===== src/rtl/dma_pkg.sv =====
// dma_pkg: shared definitions for the DMA status generator.
//   - dma_state_e  : FSM state encoding
//   - dma_desc_t   : latched descriptor fields from the fetch stage
//   - status word geometry {last, index[7:0], bytes[15:0]}
//   - popcount4    : number of enabled bytes in a 32-bit beat
package dma_pkg;

    localparam int unsigned LEN_W     = 16;
    localparam int unsigned IDX_W     = 8;
    localparam int unsigned BE_W      = 4;
    localparam int unsigned CNT_W     = LEN_W + 1;
    localparam int unsigned POP_W     = 3;
    localparam int unsigned STATUS_W  = 25;
    localparam int unsigned LAST_BIT  = 24;
    localparam int unsigned IDX_MSB   = 23;
    localparam int unsigned IDX_LSB   = 16;
    localparam int unsigned BYTES_MSB = 15;

    typedef enum logic [1:0] {
        IDLE   = 2'd0,
        ACTIVE = 2'd1,
        PUSH   = 2'd2,
        DONE   = 2'd3
    } dma_state_e;

    typedef struct packed {
        logic             last;
        logic [IDX_W-1:0] index;
        logic [LEN_W-1:0] length;
    } dma_desc_t;

    // Count of set byte enables (0..4)
    function automatic logic [POP_W-1:0] popcount4(input logic [BE_W-1:0] be);
        return POP_W'(be[0]) + POP_W'(be[1]) + POP_W'(be[2]) + POP_W'(be[3]);
    endfunction

endpackage


===== src/rtl/dma_byte_counter.sv =====
// dma_byte_counter: per-descriptor byte accumulator.
// Ports:
//   clk, reset_n  - clock, async active-low reset
//   clear         - restart the count at 0 (descriptor accepted)
//   beat_en       - accepted write beat while the transfer is active
//   be            - byte enables of that beat
//   length        - latched programmed length
//   done_c        - post-add count >= length (combinational)
//   bytes_c       - count saturated to 16 bits (combinational from register)
//   overrun       - sticky, count has exceeded length since reset
module dma_byte_counter
    import dma_pkg::*;
(
    input  logic             clk,
    input  logic             reset_n,
    input  logic             clear,
    input  logic             beat_en,
    input  logic [BE_W-1:0]  be,
    input  logic [LEN_W-1:0] length,
    output logic             done_c,
    output logic [LEN_W-1:0] bytes_c,
    output logic             overrun
);

    localparam int unsigned SUM_W = CNT_W + 1;

    logic [CNT_W-1:0] count_q;
    logic [CNT_W-1:0] count_nxt_c;
    logic [SUM_W-1:0] sum_c;

    // Post-add count; the 17-bit accumulator sticks at all-ones instead of wrapping
    always_comb begin
        sum_c       = {1'b0, count_q} + SUM_W'(popcount4(be));
        count_nxt_c = count_q;
        if (beat_en) begin
            count_nxt_c = sum_c[SUM_W-1] ? '1 : sum_c[CNT_W-1:0];
        end
    end

    assign done_c  = count_nxt_c >= CNT_W'(length);
    assign bytes_c = (|count_q[CNT_W-1:LEN_W]) ? '1 : count_q[LEN_W-1:0];

    always_ff @(posedge clk or negedge reset_n) begin
        if (!reset_n) begin
            count_q <= '0;
            overrun <= 1'b0;
        end else begin
            count_q <= clear ? '0 : count_nxt_c;
            if (beat_en && (count_nxt_c > CNT_W'(length))) begin
                overrun <= 1'b1;
            end
        end
    end

endmodule


===== src/rtl/dma_status_gen.sv =====
// dma_status_gen: tracks one descriptor's write beats and pushes a status word.
// Ports:
//   clk, reset_n                  - clock, async active-low reset
//   desc_valid_i/desc_ready_o     - descriptor handshake with the fetch stage
//   desc_index_i/length_i/last_i  - descriptor fields
//   wr_enable_o                   - write master may issue beats (ACTIVE only)
//   wr_beat_i/wr_be_i/wr_eop_i    - accepted beat, its byte enables, early end
//   dma_status_fifo_almost_full_i - status stage back-pressure
//   dma_status_fifo_wr_req_o      - one-cycle status push
//   dma_status_fifo_data_o        - {last, index, bytes}, valid with wr_req
//   overrun_o                     - sticky length overrun
//   chain_done_o                  - pulse after the last descriptor's status push
module dma_status_gen
    import dma_pkg::*;
(
    input  logic                clk,
    input  logic                reset_n,
    input  logic                desc_valid_i,
    output logic                desc_ready_o,
    input  logic [IDX_W-1:0]    desc_index_i,
    input  logic [LEN_W-1:0]    desc_length_i,
    input  logic                desc_last_i,
    output logic                wr_enable_o,
    input  logic                wr_beat_i,
    input  logic [BE_W-1:0]     wr_be_i,
    input  logic                wr_eop_i,
    input  logic                dma_status_fifo_almost_full_i,
    output logic                dma_status_fifo_wr_req_o,
    output logic [STATUS_W-1:0] dma_status_fifo_data_o,
    output logic                overrun_o,
    output logic                chain_done_o
);

    dma_state_e        state_q, state_d;
    dma_desc_t         desc_q;
    logic              accept_c;
    logic              beat_en_c;
    logic              done_c;
    logic [LEN_W-1:0]  bytes_c;
    logic              push_d;
    logic              ready_d;
    logic              wr_en_d;
    logic              chain_done_d;
    logic [STATUS_W-1:0] data_d;

    assign accept_c  = (state_q == IDLE) && desc_ready_o && desc_valid_i;
    assign beat_en_c = wr_beat_i && (state_q == ACTIVE);

    dma_byte_counter u_byte_counter (
        .clk     (clk),
        .reset_n (reset_n),
        .clear   (accept_c),
        .beat_en (beat_en_c),
        .be      (wr_be_i),
        .length  (desc_q.length),
        .done_c  (done_c),
        .bytes_c (bytes_c),
        .overrun (overrun_o)
    );

    // Next state and next values of the registered outputs
    always_comb begin
        state_d      = state_q;
        push_d       = 1'b0;
        data_d       = dma_status_fifo_data_o;
        case (state_q)
            IDLE:   if (accept_c) state_d = ACTIVE;
            ACTIVE: if (done_c || (beat_en_c && wr_eop_i)) state_d = PUSH;
            PUSH: begin
                if (!dma_status_fifo_almost_full_i) begin
                    push_d  = 1'b1;
                    state_d = DONE;
                end
            end
            DONE:    state_d = IDLE;
            default: state_d = IDLE;
        endcase
        if (push_d) begin
            data_d[LAST_BIT]        = desc_q.last;
            data_d[IDX_MSB:IDX_LSB] = desc_q.index;
            data_d[BYTES_MSB:0]     = bytes_c;
        end
        ready_d      = (state_d == IDLE);
        wr_en_d      = (state_d == ACTIVE);
        chain_done_d = (state_q == DONE) && desc_q.last;
    end

    // State, latched descriptor and registered outputs
    always_ff @(posedge clk or negedge reset_n) begin
        if (!reset_n) begin
            state_q                  <= IDLE;
            desc_q                   <= '0;
            desc_ready_o             <= 1'b0;
            wr_enable_o              <= 1'b0;
            dma_status_fifo_wr_req_o <= 1'b0;
            dma_status_fifo_data_o   <= '0;
            chain_done_o             <= 1'b0;
        end else begin
            state_q                  <= state_d;
            if (accept_c) begin
                desc_q <= '{last: desc_last_i, index: desc_index_i, length: desc_length_i};
            end
            desc_ready_o             <= ready_d;
            wr_enable_o              <= wr_en_d;
            dma_status_fifo_wr_req_o <= push_d;
            dma_status_fifo_data_o   <= data_d;
            chain_done_o             <= chain_done_d;
        end
    end

endmodule

===== config.mk =====
export PLATFORM = ihp-sg13g2
export DESIGN_NAME = dma_status_gen
export DESIGN_NICKNAME = d
export VERILOG_FILES = /design/src/rtl/dma_pkg.sv /design/src/rtl/dma_byte_counter.sv /design/src/rtl/dma_status_gen.sv
export SDC_FILE = /design/constraint.sdc
export NUM_CORES = 1
export LEC_CHECK = 0
export BUFFER_PORTS_ARGS = -buffer_cell sg13g2_buf_2
export CAP_MARGIN = 20
export CORE_MARGIN = 30
export CORE_UTILIZATION = 55
export DETAILED_ROUTE_END_ITERATION = 10
export GPL_TIMING_DRIVEN = 0
export MAX_ROUTING_LAYER = Metal4
export PLACE_DENSITY = 0.8
export SYNTH_ARGS = -nofsm -noshare
export SYNTH_HDL_FRONTEND = slang
export SYNTH_SLANG_ARGS = --single-unit

===== constraint.sdc =====
create_clock -name clk -period 2.2 [get_ports clk]
set_input_delay 0.22 -clock clk [delete_from_list [all_inputs] [get_ports clk]]
set_output_delay 0.22 -clock clk [all_outputs]
set_load 0.05 [all_outputs]

; Word-level counts from Yosys, hierarchy flattened
; Cells that the tools add are included.
[totals]
register_bits = 74
word_cells = 40
out_inout_bits = 30
[op_classes]
n_eq_ne = 4
n_reduce_logical = 9
n_lt_le_gt_ge = 2
add_sub_neg = 4
n_mux = 10
[ops]
columns = op, n
row1 = 2-to-1 mux 17 bit, 3
row2 = adder 17 x 3 -> 18 bit, 1
row3 = greater-or-equal comparator 17 x 16 -> 1 bit, 1
row4 = > comparator 17 x 16 -> 1 bit, 1
row5 = 2-to-1 mux 16 bit, 1
row6 = case mux 2 bit (4 select lines), 1
row7 = adder 3 x 1 -> 3 bit, 2
row8 = logical AND 1 bit, 6
row9 = 2-to-1 mux 2 bit, 3
row10 = "== test 2 x 1 -> 1 bit, second input constant", 2
row11 = "== test 2 bit, second input constant", 2
row12 = zero test 2 bit, 2
row13 = adder 1 x 1 -> 2 bit, 1
row14 = 2-to-1 mux 1 bit, 2
row15 = logical OR 1 bit, 1

; Logic depth before layout (Yosys ltp)
; Gate-level depths: netlist (run 1).
[logic_depth]
word_depth = 11
depth_mapped = 14
depth_no_buf = 11

; Cells and area by module
; Synthesis (run 1) repeated with hierarchy kept, for this count alone.
[unflattened]
cells_unflattened = 420
hier_area_um2 = 7604.0
[modules_own_cells]
columns = mod, cells_per_inst, n_inst, area_each_um2, seq_area_each_um2
row1 = dma_status_gen, 128, 1, 3966.3, 2743.4
row2 = dma_byte_counter, 292, 1, 3637.7, 881.8

; Least setup slack after synthesis (run 1)
; Ideal clock, no wire load.
[synth_timing]
path_kind = input to register
from = in wr_be_i[1]
to = reg wr_enable_o
arrival_time_ns = 1.798
path_slack_ns = 0.284
required_time_ns = 2.082
setup_time_ns = 0.118
cell_stages = 13
path_cell_list = buf_4 o21ai_1 a21oi_1 a221oi_1 buf_4 a21o_1 buf_2 o21ai_1 a221oi_1 and4_1 a21oi_1 o21ai_1 a21o_1
[synth_between]
elab_chain_cells = 11
[synth_lines]
columns = element, line_no
row1 = from (decl), dma_status_gen.sv:25  ; input logic [BE_W-1:0] wr_be_i,
row2 = adder 1 x 1 -> 2 bit, dma_pkg.sv:34  ; return POP_W'(be[0]) + POP_W'(be[1]) + POP_W'(be[2]) + POP_W'(be[3]);
row3 = adder 3 x 1 -> 3 bit (2 in series), dma_pkg.sv:34
row4 = adder 17 x 3 -> 18 bit, dma_byte_counter.sv:33  ; sum_c = {1'b0, count_q} + SUM_W'(popcount4(be));
row5 = 2-to-1 mux 17 bit, dma_byte_counter.sv:36  ; count_nxt_c = sum_c[SUM_W-1] ? '1 : sum_c[CNT_W-1:0];
row6 = 2-to-1 mux 17 bit, dma_byte_counter.sv:35  ; if (beat_en) begin
row7 = greater-or-equal comparator 17 x 16 -> 1 bit, dma_byte_counter.sv:40  ; assign done_c = count_nxt_c >= CNT_W'(length);
row8 = logical OR 1 bit, dma_status_gen.sv:68  ; ACTIVE: if (done_c || (beat_en_c && wr_eop_i)) state_d = PUSH;
row9 = 2-to-1 mux 2 bit, dma_status_gen.sv:68
row10 = case mux 2 bit (4 select lines), dma_status_gen.sv:66  ; case (state_q)
row11 = == test 2 x 1 -> 1 bit, dma_status_gen.sv:84  ; wr_en_d = (state_d == ACTIVE);
row12 = net wr_en_d, dma_status_gen.sv:42  ; logic wr_en_d;
row13 = to (signal assigned), dma_status_gen.sv:104  ; wr_enable_o <= wr_en_d;
row14 = to (decl), dma_status_gen.sv:23  ; output logic wr_enable_o,
; The timed path passes the listed nets, and every way through them passes these cells.
; A chain may end at the register's enable or synchronous reset.

; Final worst setup path (run 1)
[layout_timing]
from = reg u_byte_counter.count_q[8]
to = reg wr_enable_o
[layout_between]
elab_chain_cells = 8
[layout_lines]
columns = element, line_no
row1 = from (decl), dma_byte_counter.sv:27  ; logic [CNT_W-1:0] count_q;
row2 = from (signal assigned), dma_byte_counter.sv:48  ; count_q <= clear ? '0 : count_nxt_c;
row3 = adder 17 x 3 -> 18 bit, dma_byte_counter.sv:33
row4 = 2-to-1 mux 17 bit, dma_byte_counter.sv:36
row5 = 2-to-1 mux 17 bit (*), dma_byte_counter.sv:35
row6 = greater-or-equal comparator 17 x 16 -> 1 bit (*), dma_byte_counter.sv:40
row7 = logical OR 1 bit (*), dma_status_gen.sv:68
row8 = 2-to-1 mux 2 bit (*), dma_status_gen.sv:68
row9 = case mux 2 bit (4 select lines) (*), dma_status_gen.sv:66
row10 = == test 2 x 1 -> 1 bit (*), dma_status_gen.sv:84
row11 = net wr_en_d, dma_status_gen.sv:42
; The timed path passes the listed nets; every way through them passes the cells marked *.

==> impl_metrics.toml, run 1 <==
[run_status]
status = "complete, but fails checks"
violations = "max-fanout violations"

[cts]
clk_pin_slew_ps = 40
h-tree-depth = 4
cts_buffers = 17
cts_hold_buf = 0
clockBufferDepth = 2
cts_tree = "done"
clock_latency_ps = 330
cts.sinks = 74
cts-root-buf = "buf_4"

[sta]
whs_ps = 51.4
setup_viol = 0
period_needed_ps = 2160
max_freq_ghz = 0.462
hold_viol_final = 0
worst_slew_pin_slew_ps = 248
final.period_utilization_pct = 98.3
fin_skew_ps = 6.56
slew_headroom_pct = 90.1
drv_slew = 0
fin_tns_setup_ps = 0
drv_fanout = 1

[drt]
wire_per_inst_um = 26.8
via_per_inst = 6.49
drtIter0Drc = 306
drc = 0
wirelength_mm = 16.5
num_vias = 3990
drtPass1Iterations = 4
drtAntennaViolNets = 0

[yosys]
synth.distinct_cells = 31
synth_nets = 498
synth-seq-cells = 74
synth_warnings = 1
synth_top_flop_cell = "dfrbpq_1"
synth_area_per_cell_um2 = 16.4
synth_top_area_share_pct = 47.7
synth_area_leader_cell = "dfrbpq_1"
ys_top_cells_by_area = "dfrbpq_1 (48%), mux2_1 (9.3%), o21ai_1 (7.5%)"
syn_area_mm2 = 0.00761
syn-instance-count = 463
ys_seq_area_share_pct = 47.7

[grt]
grt_pass1_wl_mm = 24.9
grt_max_degree = 17
gr-total-overflow = 0
grt_pass1_vias = 3774
antenna_found_initial = 0
grt_usage_pct = 9.50

[min_path]
hold_start = "desc_length_i[11]"
hold_path.class = "in -> reg"
holdPathEnd = "desc_q[11]$_DFFE_PN0P_"
hold_depth = 3

[floorplan]
row_count = 31
chipHeight_um = 178
coreArea_mm2 = 0.0137
dieWidth_um = 178
ios = 65
tapcell.inserted = 0
die_area_mm2 = 0.0315
start_util_pct = 55.4

[critical_path]
r2r_cells = 12
r2r_start = "u_byte_counter.count_q[8]$_DFF_PN0_"
cp-end-kind = "register"
r2r_end = "wr_enable_o$_DFF_PN0_"
crit_required_ps = 2420
crit_path_max_fanout = 6
cp-start-kind = "register"
critPathKind = "reg -> reg"
rrSetupSlack_ps = 40
critPathArrivalTime_ps = 2380

[layout]
register_area_mm2 = 0.00363
drive_above_1_share_pct = 21.0
fillers = 641
layout_common_cells = "buf_2 (77), dfrbpq_1 (74), buf_1 (69)"
n_antenna_cell = 0
finish.net_count = 646
multi_input_area_mm2 = 0.00345
area_growth_pct = 21.8
layout_commonest_cell = "buf_2"

[flow_run]
maxCapViolCount = 0

[power]
power_leakage_nw = 346
power_frac_clock_pct = 17.3
ir_drop_mv = 6.97
p_int_mw = 3.77
switching_share_pct = 28.9
power.density_mw_per_mm2 = 573
power_frac_seq_pct = 50.4
p_switching_mw = 1.53
combPwrFrac_pct = 32.4

[place]
gp_congestion = 0.593
place_hpwl_mm = 12.4
port_buffers = 63
-- how the worst max path moves through the flow --
stage                                                   start                                 end  cells past startpoint  slack [ps]
final                     u_byte_counter.count_q[8]$_DFF_PN0_               wr_enable_o$_DFF_PN0_                     12          40
after global routing      u_byte_counter.count_q[9]$_DFF_PN0_  u_byte_counter.overrun$_DFFE_PN0P_                     14         -60
after CTS                 u_byte_counter.count_q[1]$_DFF_PN0_                state_q[0]$_DFF_PN0_                     17          30
after detailed placement                           wr_be_i[1]                state_q[0]$_DFF_PN0_                     16        -420
after global placement                              wr_beat_i               wr_enable_o$_DFF_PN0_                     12        -120
after floorplan                                    wr_be_i[1]               wr_enable_o$_DFF_PN0_                     13         280
-- per-layer routing --
| metal | wire length, µm | global-route usage (%) | up-vias |
|---|---|---|---|
| Metal3 | 6670 | 9.99 | 216 |
| Metal4 | 1140 | 0.242 | 0 |
| Metal5 | 0 | - | - |
| Metal1 | - | - | 1965 |
| Metal2 | 8700 | 18.1 | 1809 |
-- stage by stage --
step	utilization, %	setup slack (ps)	total power [mW]	cell area [µm²]	cells
detailed placement	61.6	-418	4.33	8450	564
global route	67.5	-62.6	5.53	9260	615
CTS	65.6	30.1	5.28	9000	599
floorplan	-	284	3.85	7610	463
finish	67.5	36.7	5.31	9260	615
global placement	59.6	-120	4.24	8180	526
-- what timing repair did --
item | 4_1_cts | 5_1_grt
pin swaps | 8 | 20
setup buffers | 13 | 16
endpoints found under the setup margin | 4 | 4
resized for setup | 10 | 26
endpoints found under the hold margin | 0 | 0
cloned | 0 | 0
-- cells by family after synthesis --
logic type | count (synthesis) | share of synthesized area (%)
buf+inv | 70 | 7.47
xor+xnor | 15 | 2.86
flops | 74 | 47.7
compound gates | 120 | 15.6
mux | 39 | 9.30
simple gates | 145 | 17.1
-- layout make-up --
| type | instances | share of cell area, % |
|---|---|---|
| Clock inverter | 6 | 0.353 |
| Sequential cell | 74 | 39.1 |
| Inverter | 31 | 1.88 |
| Multi-Input combinational cell | 319 | 37.2 |
| Timing Repair Buffer | 130 | 12.8 |
| Clock buffer | 17 | 4.23 |
| Buffer | 38 | 4.39 |
-- worst max-delay path: stages (launching register included) --
cell and delay (ps):
dfrbpq_1 260, nand3_1 270, nor2_2 190, nand3_1 180, a21oi_2 160, nand4_1 200
nor2b_1 120, a22oi_1 150, nor2b_1 160, o21ai_1 80, o21ai_1 50, buf_2 120
a21o_1 100
-- flip-flops by register name, indices dropped and copies added (netlist names) --
name and count:
chain_done_o 1, desc_q 25, dma_status_fifo_wr_req_o 1, u_byte_counter.count_q 17
u_byte_counter.overrun 1, desc_ready_o 1, state_q 2, dma_status_fifo_data_o 25
wr_enable_o 1
-- power by group through the flow --
stage / registers (mW) / logic (mW) / clock network (mW)
floorplan: 2.99 / 0.857 / 0
global placement: 2.67 / 1.57 / 0
detailed placement: 2.69 / 1.64 / 0
CTS: 2.67 / 1.67 / 0.929
global route: 2.71 / 1.85 / 0.974
finish: 2.67 / 1.72 / 0.917
-- cell usage after synthesis (4+ instances only) --
cell type,count
nor2b_1,15
a21o_1,7
buf_2,12
mux2_1,39
nor3_1,9
buf_4,6
o21ai_1,63
a221oi_1,7
xnor2_1,6
and2_1,11
a21oi_2,4
or2_1,6
a22oi_1,6
a21oi_1,33
nand4_1,10
nand3_1,23
nor2_1,23
xor2_1,9
inv_1,30
dfrbpq_1,74
nand3b_1,5
nand2_1,24
buf_1,18
nand2b_1,9
Note: power is estimated with default switching activity, not from simulation.
==> run 2: changes to the inputs <==
- BUFFER_PORTS_ARGS: -buffer_cell sg13g2_buf_2 -> -buffer_cell sg13g2_buf_4
- CORE_UTILIZATION: 55 -> 35
- PLACE_DENSITY: 0.8 -> 0.55
==> run 2 against run 1 <==
The flow still finishes with violations (max-fanout violations). Critical path depth up 3. Wire length up 7.4%. Via count down 4.5%. Cell count up 0.49%.
==> impl_metrics.toml, run 2 (synthesis results as in run 1) <==
[min_path]
holdPathEnd = "desc_q[13]$_DFFE_PN0P_"
hold_path.class = "in -> reg"
hold_start = "desc_length_i[13]"
hold_depth = 3

[sta]
setup_slack_ps = 113
worst_slew_pin_slew_ps = 276
drv_fanout = 1
max_freq_ghz = 0.479
drv_slew = 0
fin_skew_ps = 12.0
slew_headroom_pct = 89.0
final.period_utilization_pct = 94.9
period_needed_ps = 2090
hold_viol_final = 0
setup_viol = 0

[run_status]
status = "complete, but fails checks"
violations = "max-fanout violations"

[critical_path]
r2r_end = "wr_enable_o$_DFF_PN0_"
cp-end-kind = "register"
cp-start-kind = "register"
crit_path_max_fanout = 8
rrSetupSlack_ps = 110
critPathKind = "reg -> reg"
r2r_start = "u_byte_counter.count_q[4]$_DFF_PN0_"
critPathArrivalTime_ps = 2260
crit_required_ps = 2380
r2r_cells = 15

[layout]
drive_above_1_share_pct = 22.0
fin_area_mm2 = 0.0100
layout_commonest_cell = "buf_4"
fin_util_pct = 47.5
top_regs = "desc_q: 25 flops, dma_status_fifo_data_o: 25 flops, u_byte_counter.count_q: 17 flops"
fin_cells = 618
n_antenna_cell = 0
layout_common_cells = "buf_4 (75), dfrbpq_1 (73), buf_1 (72)"
finish.net_count = 649
area_growth_pct = 31.7

[place]
dp.cells = 565
gp_congestion = 0.598
dpl_cell_area_mm2 = 0.00880
place_hpwl_mm = 13.5
dp_slack_ps = -508
port_buffers = 63

[grt]
antenna_found_initial = 0
gr-total-overflow = 0
grt_pass1_wl_mm = 26.2
grt_usage_pct = 7.53
grt_pass1_vias = 3859
grt_max_degree = 17

[cts]
cts.sinks = 74
clockBufferDepth = 2
cts_buffers = 17
cts-root-buf = "buf_8"
cts_hold_buf = 0
clk_pin_slew_ps = 30
clock_latency_ps = 300
cts_tree = "done"
h-tree-depth = 4

[power]
power_leakage_nw = 765
power_mw = 6.07
ir_drop_mv = 15.7
power.density_mw_per_mm2 = 606

[drt]
drtIter0Drc = 168
drtPass1Iterations = 4
wire_per_inst_um = 28.7
drtAntennaViolNets = 0
num_vias = 3812
via_per_inst = 6.17
wirelength_mm = 17.7
drc = 0

[floorplan]
start_util_pct = 36.1
coreArea_mm2 = 0.0211
die_area_mm2 = 0.0430
row_count = 38
ios = 65
chipHeight_um = 207
tapcell.inserted = 0
dieWidth_um = 207

[flow_run]
maxCapViolCount = 0
-- run 2: cell type report --
type                    count  area (µm²)
fillers                  1237       11100
clock inverters             6        32.7
plain buffers              36         383
flip-flops and latches     74        3630
multi-input cells         319        3470
repair buffers            135        1580
inverters                  31         174
clock buffers              17         749
-- run 2: what timing repair did --
item                                    in CTS  in global routing
setup buffers                               13                 20
gates resized for setup                     10                 35
pin swaps                                    9                 26
endpoints found under the setup margin       4                  4
-- run 2: worst max-delay path, cell delays in order, from the launching register on --
cell      delay [ps]
dfrbpq_1         170
buf_4             90
buf_2            110
nand3_1          100
buf_2            120
nor2_2           110
nand4_1          160
a21oi_2          150
xnor2_1          170
a21oi_2          100
o21ai_1          100
and2_1           120
nand4_1          120
o21ai_1          110
buf_2            120
a21o_1           110
-- run 2: routing by layer --
layer | wire length [µm] | GRT usage [%] | vias up
Metal1 | - | - | 1964
Metal4 | 628 | 0.0618 | 0
Metal5 | 0 | - | -
Metal3 | 7920 | 8.97 | 124
Metal2 | 9170 | 13.2 | 1724
-- run 2: how the worst max path moves through the flow --
| stage | startpoint | end | slack, ps |
|---|---|---|---|
| 6_report | u_byte_counter.count_q[4]$_DFF_PN0_ | wr_enable_o$_DFF_PN0_ | 110 |
| 5_1_grt | u_byte_counter.count_q[4]$_DFF_PN0_ | state_q[0]$_DFF_PN0_ | -40 |
| 4_1_cts | state_q[1]$_DFF_PN0_ | wr_enable_o$_DFF_PN0_ | 3 |
| 3_5_place_dp | wr_be_i[1] | wr_enable_o$_DFF_PN0_ | -510 |
| 3_3_place_gp | wr_beat_i | wr_enable_o$_DFF_PN0_ | -240 |
| 2_1_floorplan | wr_be_i[1] | wr_enable_o$_DFF_PN0_ | 280 |
-- run 2: metrics by stage --
step	setup TNS, ps	hold WS [ps]
after floorplan	0	278
after global placement	-848	278
after global routing	-83.3	73.5
after CTS	0	79.7
after detailed placement	-1950	288
final	0	93.0
-- run 2: report_power, final --
| part | switching, mW | internal, mW |
|---|---|---|
| combinational | 0.994 | 0.826 |
| clock | 0.471 | 1.09 |
| sequential | 0.186 | 2.50 |
| total | 1.65 | 4.42 |
